<file path="src/rtl/demux_1to8_sipo_pkg.sv">
// Shared constants and state encoding for the 1-to-8 demux serial-to-parallel receiver.
// Latency: n/a (package only).
// Backpressure: n/a (package only).
package demux_1to8_sipo_pkg;

    localparam int N     = 8;
    localparam int SEL_W = 3;

    typedef enum logic {
        ST_IDLE    = 1'b0,
        ST_COLLECT = 1'b1
    } state_e;

endpackage : demux_1to8_sipo_pkg

</file>
<file path="src/rtl/demux_1to8.sv">
// Combinational 1-to-8 demultiplexer: steers D onto output Sel and raises that slot's write enable.
// Latency: 0 cycles, purely combinational.
// Backpressure: none; En gates both outputs to zero.
module demux_1to8
    import demux_1to8_sipo_pkg::*;
(
    input  logic             D,
    input  logic [SEL_W-1:0] Sel,
    input  logic             En,
    output logic [N-1:0]     Y,
    output logic [N-1:0]     We
);

    // One-hot write enable at the selected slot; data output carries D on that slot only
    always_comb begin
        We      = '0;
        We[Sel] = En;
        Y       = We & {N{D}};
    end

endmodule : demux_1to8

</file>
<file path="src/rtl/demux_1to8_sipo.sv">
// Serial-to-parallel receiver: collects 8 LSB-first bits into a shadow byte and publishes it on Q with a Done pulse.
// Latency: Q/Done update on the edge sampling the 8th bit; visible the following cycle. Y is combinational.
// Backpressure: none; En=0 simply stalls collection (no timeout), Start always restarts the frame.
module demux_1to8_sipo
    import demux_1to8_sipo_pkg::*;
(
    input  logic             clk,
    input  logic             rst,
    input  logic             Start,
    input  logic             En,
    input  logic             D,
    output logic [SEL_W-1:0] Sel,
    output logic [N-1:0]     Y,
    output logic [N-1:0]     Q,
    output logic             Done,
    output logic             Busy
);

    state_e           state_q, state_d;
    logic [SEL_W-1:0] sel_q, sel_d;
    logic [N-1:0]     shadow_q, shadow_d;
    logic [N-1:0]     q_q, q_d;
    logic             done_q, done_d;

    logic             collecting;
    logic             complete;
    logic [N-1:0]     slot_we;

    assign collecting = (state_q == ST_COLLECT);
    // Last slot sampled this edge; completion holds even if Start arrives on the same edge
    assign complete   = collecting && En && (sel_q == SEL_W'(N-1));

    demux_1to8 u_demux (
        .D   (D),
        .Sel (sel_q),
        .En  (En && collecting),
        .Y   (Y),
        .We  (slot_we)
    );

    // Next-state, slot counter, shadow and output byte; Start takes priority over a normal bit write
    always_comb begin
        state_d  = state_q;
        sel_d    = sel_q;
        shadow_d = shadow_q;
        q_d      = q_q;
        done_d   = 1'b0;

        if (complete) begin
            q_d    = {D, shadow_q[N-2:0]};
            done_d = 1'b1;
        end

        if (Start) begin
            // Fresh frame; a coincident En bit lands in slot 0
            state_d     = ST_COLLECT;
            shadow_d    = '0;
            shadow_d[0] = En & D;
            sel_d       = En ? SEL_W'(1) : '0;
        end else if (collecting && En) begin
            shadow_d = (shadow_q & ~slot_we) | Y;
            sel_d    = sel_q + SEL_W'(1);
            if (complete) begin
                state_d = ST_IDLE;
            end
        end
    end

    // State registers with asynchronous reset that discards any partial frame and clears Q
    always_ff @(posedge clk or posedge rst) begin
        if (rst) begin
            state_q  <= ST_IDLE;
            sel_q    <= '0;
            shadow_q <= '0;
            q_q      <= '0;
            done_q   <= 1'b0;
        end else begin
            state_q  <= state_d;
            sel_q    <= sel_d;
            shadow_q <= shadow_d;
            q_q      <= q_d;
            done_q   <= done_d;
        end
    end

    assign Sel  = sel_q;
    assign Q    = q_q;
    assign Done = done_q;
    assign Busy = collecting;

endmodule : demux_1to8_sipo

</file>
<file path="config.mk">
export PLATFORM = asap7
export DESIGN_NAME = demux_1to8_sipo
export DESIGN_NICKNAME = d
export VERILOG_FILES = /design/src/rtl/demux_1to8_sipo_pkg.sv /design/src/rtl/demux_1to8.sv /design/src/rtl/demux_1to8_sipo.sv
export SDC_FILE = /design/constraint.sdc
export NUM_CORES = 1
export LEC_CHECK = 0
export BUFFER_PORTS_ARGS = -buffer_cell BUFx4_ASAP7_75t_R
export CORE_ASPECT_RATIO = 0.8
export CORE_MARGIN = 1
export CORE_UTILIZATION = 51
export CORNER = WC
export CTS_BUF_LIST = BUFx16f_ASAP7_75t_R
export DETAILED_ROUTE_END_ITERATION = 16
export PLACE_DENSITY = 0.79
export SYNTH_ARGS = -nofsm -noshare
export SYNTH_HDL_FRONTEND = slang
export SYNTH_HIERARCHICAL = 1
export SYNTH_MINIMUM_KEEP_SIZE = 0
export SYNTH_SLANG_ARGS = --single-unit
</file>
<file path="constraint.sdc">
# times in ps, capacitances in fF
create_clock -name clk -period 380 [get_ports clk]
set_clock_uncertainty 5 [all_clocks]
set_input_delay 19 -clock clk [delete_from_list [all_inputs] [get_ports clk]]
set_output_delay 19 -clock clk [all_outputs]
set_load 0.5 [all_outputs]
</file>
==> results.txt, run 1 <==
----------------------------------------------------
[Status]
  Result of the run ... finished, final reports clean

[Detailed routing]
  Via count of the routed design ... 1414
  Violation count after the first detailed-routing iteration ... 48
  DR pass1 iterations ... 3
  Routed length per instance ... 1.583 µm
  Wire length reported by the detailed router ... 353 µm
  Post-route DRC violation count ... 0
  Post-route ant nets ... 0
  Average via count per standard cell ... 6.341

[Floorplan]
  Die Span Y ... around 7.5 µm
  Top-level I/O count ... 26
  Die area ... between 60 and 70 µm²
  Effective utilization at floorplan ... 52.46%
  Cell row count ... 20
  Core Area ... 36.74 µm²
  Overall die width ... approximately 9 µm

[Yosys]
  Post-Syn Instances ... 134
  Number of warning messages in the yosys log ... 33
  Average cell area after synthesis ... 0.1438 µm²
  Synthesized cell area ... 19.28 µm²

[Timing]
  Maximum operating frequency ... 2690 MHz
  Count of final setup violators ... 0
  Measured slew at the worst slew-check pin ... 251.4 ps
  Final critical path time including I/O delays and setup ... 371.8 ps
  Number of max-slew violations in the final report ... 0
  Final Hold Violating Endpoints ... 0
  Unrepaired setup endpoints after global routing ... no
  Max-Slew Margin vs Limit ... 21.43%
  Final worst path period share ... between 90% and 100%

[GRT]
  Global-route usage over all layers ... slightly below 7%
  Largest net degree at the start of global routing ... 21
  Global-route wire length before repair ... around 600 µm
  Sum of overflow across all layers after global routing ... 0
  Vias in the first global route ... between 1000 and 1500

[Clock tree]
  Source-to-sink clock delay at the later pin of the worst-skew pair ... ~50 ps
  Number of levels in the clock H-tree ... 1
  Clock Sinks ... 20
  CTS tree ... built
  Cts bufs inserted ... 3
  Clock-pin slew reported for the worst setup and hold paths after clock tree synthesis ... 15 ps
  Maximum number of buffers from clock root to sink ... 2
  Root buf cell ... BUFx16f_ASAP7_75t_R

[Hold path]
  Worst min path class ... in2reg

[Place]
  DPL Wire Length ... 261.3 µm
  Gp weighted congestion ... 0.5016
  Port Buf Inserts ... 25
  Area of placed instances ... 22.92 µm²

[Worst setup path]
  Kind of start point of the critical path ... register
  Worst EP arrival ... 348 ps
  CP required ... approximately 360 ps
  Max stage delay cell, worst path ... DFFASRHQNx1_ASAP7_75t_R
  Maximum fanout encountered on the critical timing path ... 6
  Type of destination of the critical path ... output pin
  CP bufs+invs ... 3
  Largest delay share family, worst path ... flip-flops
  Critical Path, Cell by Cell ... INVx5, AND2x4, BUFx2, AND5x2, BUFx4
  Largest stage delay, worst path ... around 110 ps
  Critical path type ... reg2out

[Power]
  Switch share ... between 20% and 30%
  Relative contribution of sequential cells to total power ... 29.2%
  Overall power consumption ... between 100 and 150 µW
  Highest ir drop seen on vdd ... 0.002367 V
  Part of the total power dissipated in combinational logic ... between 20% and 30%
  Portion of total power attributed to the clock network ... 49.5%
  Power density over cell area ... 5148 nW/µm²
  Cell-internal power ... 91.82 µW
  Static leakage ... 302.7 nW
  Net switching power ... 33.22 µW

[Layout]
  Antenna diode count ... 0
  Finished Core Util ... 66.27%
  Finished layout cell area ... ~24 µm²
  Area growth, synth to finish ... 26.32%
  Nets ... 189
  Layout cell share with drive strength beyond 1 ... a little under half

[Job]
  Max capacitance violation total ... 0

----------------------------------------------------
## area by class of cell
class                           instances  area (µm²)
Timing Repair Buffer                   37       3.426
Multi-Input combinational cell         69       8.661
Fill cell                             198       12.39
Sequential cell                        20       7.582
Tap cell                               40       1.166
Tie cell                               20      0.8748
Clock inverter                          1     0.05832
Clock buffer                            3      0.9623
Inverter                               33       1.618
## worst register-to-register path: cells and delay by family, from the launching register on
kind,cells,stage delay [ps]
AND/OR/NAND/NOR,3,134
flip-flops,1,112
buffers and inverters,2,52
AO/OA/AOI/OAI,1,31
## path summary, 6_finish.rpt
check,startpoint,end,slack [ps],cells after the start
worst min register to register,Q[5],Q[5],101,2
worst max register to register,Busy,shadow_q[2],15,6
worst max-delay path,Busy,Y[4],8,5
max in group asynchronous,rst,Sel[1],282,2
worst min-delay path,Start,Sel[2],16,3
min in group asynchronous,rst,Q[0],44,2
## per-stage QoR
stage               hold WS, ps  setup TNS (ps)  std cells  setup WS, ps
finish                    15.52               0        223         8.210
global route              16.59               0        223         4.231
global placement          69.35               0        215         4.182
floorplan                 31.95          -88.80        153        -24.94
detailed placement        69.82               0        215         2.996
CTS                       15.28               0        222         7.446
## layer usage
layer	track usage [%]	wire length, µm	vias to the layer above
M3	13.77	166	90
M1	-	-	539
M5	1.673	7	0
M2	15.47	134	776
M7	0	0	-
M4	3.080	44	9
M6	0	0	0
## flip-flops by register name, summed over array words and instances (netlist names)
register	cells
Busy	1
Sel	3
shadow_q	7
Q	8
Done	1
## power by group through the flow
| stage | Sequential, mW | Combinational, mW | Clock [mW] |
|---|---|---|---|
| floorplan | 0.0371 | 0.0184 | 0 |
| global placement | 0.0371 | 0.0258 | 0 |
| detailed placement | 0.0371 | 0.0260 | 0 |
| CTS | 0.0367 | 0.0265 | 0.0618 |
| global route | 0.0368 | 0.0282 | 0.0633 |
| finish | 0.0366 | 0.0267 | 0.0621 |
## what timing repair did
item,4_1_cts,5_1_grt
hold buffers,0,0
resized for setup,1,1
pin swaps,0,0
setup buffers,3,1
setup endpoints to repair,4,2
hold endpoints to repair,0,0
## cell usage in the layout (no fill, tap or decap), types with 3 or more instances in the layout
cell                     count
DFFASRHQNx1_ASAP7_75t_R     20
OA21x2_ASAP7_75t_R          14
INVx1_ASAP7_75t_R           26
BUFx4_ASAP7_75t_R           25
AO21x1_ASAP7_75t_R           3
AND4x2_ASAP7_75t_R           4
TIEHIx1_ASAP7_75t_R         20
BUFx2_ASAP7_75t_R           12
AND3x2_ASAP7_75t_R           3
AND3x1_ASAP7_75t_R          10
OR5x1_ASAP7_75t_R            8
AND4x1_ASAP7_75t_R           4
INVx2_ASAP7_75t_R            5
OA31x2_ASAP7_75t_R           7
BUFx16f_ASAP7_75t_R          3
Power figures use the tool's default switching activity.
==> inputs of run 2 (changes only) <==
--- a/config.mk
+++ b/config.mk
@@ -5,6 +5,7 @@
 export SDC_FILE = /design/constraint.sdc
 export NUM_CORES = 1
 export LEC_CHECK = 0
+export ABC_AREA = 1
 export BUFFER_PORTS_ARGS = -buffer_cell BUFx4_ASAP7_75t_R
 export CORE_ASPECT_RATIO = 0.8
 export CORE_MARGIN = 1
@@ -12,7 +13,7 @@
 export CORNER = WC
 export CTS_BUF_LIST = BUFx16f_ASAP7_75t_R
 export DETAILED_ROUTE_END_ITERATION = 16
-export PLACE_DENSITY = 0.79
+export PLACE_DENSITY = 0.78
 export SYNTH_ARGS = -nofsm -noshare
 export SYNTH_HDL_FRONTEND = slang
 export SYNTH_HIERARCHICAL = 1
==> run 2 against run 1 <==
Against the previous run: first-iteration DRC count is 44% lower; sequential cell count unchanged; highest routed layer unchanged; hold slack hardly changed; synthesized area rose by 4.5%; utilization increased by 2.7 points; combinational power is 34% higher; routed wire length grew 4.2%; via count is 2.3% lower; critical path type unchanged; final cell count rose by 8.5%; setup slack gained 6.3 ps; clock-buffer cell count stayed put.
==> results.txt, run 2 <==
----------------------------------------------------
[Layout]
  Commonest non-fill, non-tap cell in the layout ... INVx1_ASAP7_75t_R (unchanged)
  Finished Layout Cells ... 242 (was 223)
  Antenna diode count ... 0 (unchanged)
  Max FFs per register ... 8 (unchanged)
  Nets ... 208 (was 189)
  Finished Core Util ... 68.99% (was 66.27%)
  Layout cell share with drive strength beyond 1 ... 31.68% (was 46.99%)
  Commonest cells after routing, fill and taps aside ... 27 x INVx1_ASAP7_75t_R, 25 x BUFx4_ASAP7_75t_R, 20 x DFFASRHQNx1_ASAP7_75t_R, 20 x TIEHIx1_ASAP7_75t_R, 20 x NAND2x1_ASAP7_75t_R (was 26 x INVx1_ASAP7_75t_R, 25 x BUFx4_ASAP7_75t_R, 20 x DFFASRHQNx1_ASAP7_75t_R, 20 x TIEHIx1_ASAP7_75t_R, 14 x OA21x2_ASAP7_75t_R)
  Area growth, synth to finish ... 28.80% (was 26.32%)

[Worst setup path]
  Worst EP arrival ... 342 ps (was 348 ps)
  CP required ... 356 ps (about the same)
  Kind of start point of the critical path ... register (unchanged)
  Type of destination of the critical path ... output pin (unchanged)
  Reg-to-reg slack, setup ... 22 ps (was 15 ps)
  Critical path type ... reg2out (unchanged)
  Maximum fanout encountered on the critical timing path ... 8 (was 6)

[Floorplan]
  Die area ... 68.80 µm² (was 66.53 µm²)
  Top-level I/O count ... 26 (unchanged)
  Cell row count ... 20 (unchanged)
  Overall die width ... 9.027 µm (was 8.873 µm)
  Effective utilization at floorplan ... 53.57% (was 52.46%)
  Die Span Y ... 7.622 µm (was 7.498 µm)
  Core Area ... 37.62 µm² (was 36.74 µm²)

[Yosys]
  Number of warning messages in the yosys log ... 33 (unchanged)
  Average cell area after synthesis ... 0.1352 µm² (was 0.1438 µm²)
  Synthesized cell area ... 20.15 µm² (was 19.28 µm²)
  Post-Syn Instances ... 149 (was 134)

[Clock tree]
  Root buf cell ... BUFx16f_ASAP7_75t_R (unchanged)
  Cts bufs inserted ... 3 (unchanged)
  Clock Sinks ... 20 (unchanged)
  Source-to-sink clock delay at the later pin of the worst-skew pair ... 50 ps (about the same)
  Clock-pin slew reported for the worst setup and hold paths after clock tree synthesis ... 14 ps (was 15 ps)
  CTS tree ... built (unchanged)
  Number of levels in the clock H-tree ... 1 (unchanged)
  Maximum number of buffers from clock root to sink ... 2 (unchanged)

[GRT]
  Global-route usage over all layers ... 7.248% (was 6.934%)
  Global-route wire length before repair ... 625 µm (was 600 µm)
  Sum of overflow across all layers after global routing ... 0 (unchanged)
  Largest net degree at the start of global routing ... 21 (unchanged)
  Vias in the first global route ... 1354 (was 1284)

[Timing]
  Final Hold Violating Endpoints ... 0 (unchanged)
  Final critical path time including I/O delays and setup ... 365.5 ps (was 371.8 ps)
  Count of final setup violators ... 0 (unchanged)
  Unrepaired setup endpoints after global routing ... no (unchanged)
  Worst hold margin ... 15.57 ps (was 15.52 ps)
  Measured slew at the worst slew-check pin ... 272.1 ps (was 251.4 ps)
  Maximum operating frequency ... 2736 MHz (was 2690 MHz)
  Max-Slew Margin vs Limit ... 14.96% (was 21.43%)
  Number of max-slew violations in the final report ... 0 (unchanged)
  Final worst path period share ... 96.19% (was 97.84%)

[Place]
  DPL Wire Length ... 284.1 µm (was 261.3 µm)
  Instance count after placement with tap cells included ... 235 (was 215)
  Gp weighted congestion ... 0.5036 (was 0.5016)
  Port Buf Inserts ... 25 (unchanged)

[Detailed routing]
  Post-route DRC violation count ... 0 (unchanged)
  Violation count after the first detailed-routing iteration ... 27 (was 48)
  Average via count per standard cell ... 5.707 (was 6.341)
  Amount of wire on M3 after detailed routing ... 192 µm (was 166 µm)
  Post-route ant nets ... 0 (unchanged)
  DR WL M4 ... 26 µm (was 44 µm)
  Wire length reported by the detailed router ... 368 µm (was 353 µm)
  Length of routed wiring on M2 ... 135 µm (was 134 µm)
  DR pass1 iterations ... 2 (was 3)
  Routed length per instance ... 1.521 µm (was 1.583 µm)
  Via count of the routed design ... 1381 (was 1414)

[Job]
  Max capacitance violation total ... 0 (unchanged)

[Status]
  Result of the run ... finished, final reports clean (unchanged)

[Power]
  Cell-internal power ... 89.17 µW (was 91.82 µW)
  Overall power consumption ... 132.2 µW (was 125.3 µW)
  Switch share ... 32.33% (was 26.50%)
  Part of the total power dissipated in combinational logic ... 27.0% (was 21.3%)
  Highest ir drop seen on vdd ... 0.002523 V (was 0.002367 V)
  Static leakage ... 303.4 nW (was 302.7 nW)
  Portion of total power attributed to the clock network ... 46.9% (was 49.5%)
  Power density over cell area ... 5095 nW/µm² (was 5148 nW/µm²)
  Relative contribution of sequential cells to total power ... 26.1% (was 29.2%)
  Net switching power ... 42.75 µW (was 33.22 µW)

[Hold path]
  Worst min path class ... in2reg (unchanged)

----------------------------------------------------
-- run 2: final timing paths --
path / startpoint / to / cells past startpoint
min in group asynchronous: rst / Q[2] / 2
worst min register to register: Q[1] / Q[1] / 3
worst max register to register: Busy / shadow_q[2] / 6
max in group asynchronous: rst / shadow_q[0] / 2
worst max-delay path: Busy / Y[2] / 4
worst min-delay path: D / shadow_q[0] / 3
-- run 2: worst max-delay path: stages, from the launching register on --
cell and delay [ps]:
DFFASRHQNx1_ASAP7_75t_R 97, NOR2x2_ASAP7_75t_R 46, NAND2x2_ASAP7_75t_R 55, NOR3x1_ASAP7_75t_R 42, BUFx4_ASAP7_75t_R 50
-- run 2: final cells by class --
| class | count | area, µm² |
|---|---|---|
| clock buffers | 3 | 0.9623 |
| clock inverters | 1 | 0.05832 |
| fillers | 194 | 11.66 |
| inverters | 36 | 1.720 |
| multi-input cells | 88 | 10.37 |
| flip-flops and latches | 20 | 7.582 |
| well taps | 40 | 1.166 |
| tie cells | 20 | 0.8748 |
| repair buffers | 34 | 3.222 |
-- run 2: timing repair --
action	4_1_cts	5_1_grt
hold buffers	0	0
setup buffers	0	3
setup endpoints to repair	3	3
endpoints found under the hold margin	0	0
gates resized for setup	1	0
pin swaps	0	2
-- run 2: metrics by stage --
stage | TNS (ps) | worst slack [ps] | instance area [µm²]
floorplan | -1.573 | -1.573 | 21.02
global placement | 0 | 32.72 | 24.70
detailed placement | 0 | 26.90 | 24.70
CTS | 0 | 10.52 | 25.73
global route | 0 | 1.455 | 25.95
finish | 0 | 14.47 | 25.95
-- run 2: power by group through the flow --
stage	Combinational [mW]	Clock (mW)	Sequential [mW]
after floorplan	0.0268	0	0.0355
after global placement	0.0345	0	0.0349
after detailed placement	0.0349	0	0.0350
after CTS	0.0351	0.0625	0.0345
after global routing	0.0376	0.0641	0.0346
final	0.0358	0.0620	0.0345
-- run 2: routing by layer --
metal	vias up	part of all wire [%]	GRT usage (%)
M7	-	0	0
M6	0	0	0
M5	0	3.5	2.345
M4	19	7.1	2.082
M3	64	52	15.50
M2	760	37	15.39
M1	538	-	-
==> inputs of run 3 (changes only) <==
--- a/config.mk
+++ b/config.mk
@@ -7,11 +7,11 @@
 export LEC_CHECK = 0
 export ABC_AREA = 1
 export BUFFER_PORTS_ARGS = -buffer_cell BUFx4_ASAP7_75t_R
-export CORE_ASPECT_RATIO = 0.8
 export CORE_MARGIN = 1
 export CORE_UTILIZATION = 51
 export CORNER = WC
 export CTS_BUF_LIST = BUFx16f_ASAP7_75t_R
+export CTS_CLUSTER_SIZE = 12
 export DETAILED_ROUTE_END_ITERATION = 16
 export PLACE_DENSITY = 0.78
 export SYNTH_ARGS = -nofsm -noshare
==> run 3 against run 2 <==
Against the previous run: critical path depth stayed put; largest power group unchanged; routed wire length is 1.6% higher; combinational power hardly changed; maximum frequency is 2.1% lower; total power is 0.59% higher; hold slack worse by 1.0 ps; non-clock buffer count is 2 lower; global-route usage is 0.11 points lower; utilization is 1.6 points higher; sequential power hardly changed; first-iteration DRC count is 59% lower; die area is 0.24% lower.
==> results.txt, run 3 (synthesis gave the netlist of run 2 again) <==
----------------------------------------------------
[Layout]
  Nets ... 206 (was 208)
  Commonest non-fill, non-tap cell in the layout ... INVx1_ASAP7_75t_R (unchanged)
  Area growth, synth to finish ... 29.16% (was 28.80%)
  Combined flip-flop and latch cell area ... 7.582 µm² (unchanged)
  Finished Layout Cells ... 244 (was 242)
  Layout cell share with drive strength beyond 1 ... 31.00% (was 31.68%)
  Count of fill cells added during filler insertion ... 203 (was 194)
  Max FFs per register ... 8 (unchanged)
  Multi-input gate area ... 10.37 µm² (unchanged)
  Commonest cells after routing, fill and taps aside ... 27 x INVx1_ASAP7_75t_R, 25 x BUFx4_ASAP7_75t_R, 20 x DFFASRHQNx1_ASAP7_75t_R, 20 x TIEHIx1_ASAP7_75t_R, 20 x NAND2x1_ASAP7_75t_R (unchanged)
  Antenna diode count ... 0 (unchanged)
  Finished Core Util ... 70.55% (was 68.99%)

[Floorplan]
  Die Span Y ... 8.285 µm (was 7.622 µm)
  Effective utilization at floorplan ... 54.63% (was 53.57%)
  Top-level I/O count ... 26 (unchanged)
  Overall die width ... 8.285 µm (was 9.027 µm)
  Die area ... 68.64 µm² (was 68.80 µm²)
  Core Area ... 36.89 µm² (was 37.62 µm²)
  Cell row count ... 22 (was 20)

[Worst setup path]
  Worst R2R Start ... Busy (unchanged)
  Maximum fanout encountered on the critical timing path ... 7 (was 8)
  Startpoint of the worst setup timing path ... Busy (unchanged)
  Worst EP arrival ... 349 ps (was 342 ps)
  Kind of start point of the critical path ... register (unchanged)
  Critical path type ... reg2out (unchanged)
  CP required ... 356 ps (about the same)
  Reg-to-reg slack, setup ... 17 ps (was 22 ps)
  Type of destination of the critical path ... output pin (unchanged)

[GRT]
  Vias in the first global route ... 1351 (was 1354)
  Global-route wire length before repair ... 612 µm (was 625 µm)
  Sum of overflow across all layers after global routing ... 0 (unchanged)
  Largest net degree at the start of global routing ... 21 (unchanged)
  Global-route usage over all layers ... 7.140% (was 7.248%)

[Timing]
  Final critical-path setup slack ... 6.514 ps (was 14.47 ps)
  Max-Slew Margin vs Limit ... 15.71% (was 14.96%)
  Maximum operating frequency ... 2677 MHz (was 2736 MHz)
  Final worst path period share ... 98.29% (was 96.19%)
  Unrepaired setup endpoints after global routing ... no (unchanged)
  Count of final setup violators ... 0 (unchanged)
  Measured slew at the worst slew-check pin ... 269.7 ps (was 272.1 ps)
  Final critical path time including I/O delays and setup ... 373.5 ps (was 365.5 ps)
  Final Hold Violating Endpoints ... 0 (unchanged)
  Final setup TNS ... 0 ps (unchanged)
  Number of max-slew violations in the final report ... 0 (unchanged)

[Status]
  Result of the run ... finished, final reports clean (unchanged)

[Power]
  Static leakage ... 305.3 nW (was 303.4 nW)
  Switch share ... 32.66% (was 32.33%)
  Part of the total power dissipated in combinational logic ... 26.7% (was 27.0%)
  Cell-internal power ... 89.26 µW (was 89.17 µW)
  Power density over cell area ... 5111 nW/µm² (was 5095 nW/µm²)
  Highest ir drop seen on vdd ... 0.002551 V (was 0.002523 V)
  Relative contribution of sequential cells to total power ... 26.0% (was 26.1%)
  Net switching power ... 43.45 µW (was 42.75 µW)
  Portion of total power attributed to the clock network ... 47.2% (was 46.9%)

[Clock tree]
  Source-to-sink clock delay at the later pin of the worst-skew pair ... 50 ps (about the same)
  Maximum number of buffers from clock root to sink ... 2 (unchanged)
  Hold bufs inserted after CTS ... 0 (unchanged)
  Clock Sinks ... 20 (unchanged)
  Root buf cell ... BUFx16f_ASAP7_75t_R (unchanged)
  Clock-pin slew reported for the worst setup and hold paths after clock tree synthesis ... 15 ps (was 14 ps)
  Number of levels in the clock H-tree ... 1 (unchanged)
  CTS tree ... built (unchanged)
  Cts bufs inserted ... 3 (unchanged)

[Place]
  Instance count after placement with tap cells included ... 239 (was 235)
  Pre-CTS setup slack ... 25.70 ps (was 26.90 ps)
  Gp weighted congestion ... 0.4696 (was 0.5036)
  DPL Wire Length ... 284.5 µm (was 284.1 µm)
  Port Buf Inserts ... 25 (unchanged)

[Detailed routing]
  Via count of the routed design ... 1383 (was 1381)
  Wire length reported by the detailed router ... 374 µm (was 368 µm)
  Post-route ant nets ... 0 (unchanged)
  Post-route DRC violation count ... 0 (unchanged)
  DR pass1 iterations ... 2 (unchanged)
  Violation count after the first detailed-routing iteration ... 11 (was 27)
  Average via count per standard cell ... 5.668 (was 5.707)
  Routed length per instance ... 1.533 µm (was 1.521 µm)

[Hold path]
  Worst min path class ... in2reg (unchanged)
  Min-delay src ... D (unchanged)

[Job]
  Max capacitance violation total ... 0 (unchanged)

----------------------------------------------------
run 3: changes by cell type in the layout (fill, tap and decap cells not counted):
cell                previous run  this run
BUFx2_ASAP7_75t_R              8         5
BUFx6f_ASAP7_75t_R             0         1
INVx2_ASAP7_75t_R              9         7
INVx3_ASAP7_75t_R              1         3
run 3: repair_timing:
| item | 4_1_cts | 5_1_grt |
|---|---|---|
| endpoints found under the setup margin | 3 | 6 |
| resized for setup | 1 | 1 |
| endpoints found under the hold margin | 0 | 0 |
| pin swaps | 0 | 1 |
| setup buffers | 0 | 1 |
| cloned | 0 | 0 |
run 3: cell type report:
cell class	count	area share, %
tap	44	4.930
multi-input combinational	88	39.83
inverter	36	6.667
clock inverter	1	0.2801
clock buffer	3	3.697
sequential	20	29.13
tie	20	3.361
timing repair buffer	32	12.10
run 3: worst max-delay path, cell delays in order (launching register included):
cell and delay [ps]:
DFFASRHQNx1_ASAP7_75t_R 103, NOR2x2_ASAP7_75t_R 47, NAND2x2_ASAP7_75t_R 54, NOR3x1_ASAP7_75t_R 45, BUFx4_ASAP7_75t_R 49
run 3: power groups by stage:
stage	registers, mW	clock network (mW)	logic (mW)
5_1_grt	0.0347	0.0648	0.0372
6_report	0.0346	0.0628	0.0356
3_3_place_gp	0.0349	0	0.0345
4_1_cts	0.0346	0.0636	0.0353
3_5_place_dp	0.0351	0	0.0351
2_1_floorplan	0.0355	0	0.0268
run 3: per-layer routing:
layer  track usage, %  vias to the layer above  wire length (µm)
M3              15.49                       56               200
M6                  0                        0                 0
M1                  -                      534                 -
M7                  0                        -                 0
M5              2.428                        0                14
M4              2.498                       17                29
M2              14.20                      776               130
run 3: stage by stage:
step | power, mW | hold WS [ps] | cell area [µm²]
finish | 0.1330 | 14.52 | 26.03
CTS | 0.1336 | 14.50 | 25.92
global placement | 0.06944 | 67.20 | 24.87
global route | 0.1367 | 16.01 | 26.03
floorplan | 0.06231 | 23.52 | 21.02
detailed placement | 0.07011 | 69.43 | 24.87
run 3: path summary, 6_finish.rpt:
check | cells past startpoint | end
max in group asynchronous | 2 | Sel[2]
worst min-delay path | 3 | shadow_q[0]
min in group asynchronous | 2 | shadow_q[3]
worst max-delay path | 4 | Y[5]
worst max register to register | 6 | shadow_q[2]
worst min register to register | 3 | Q[0]
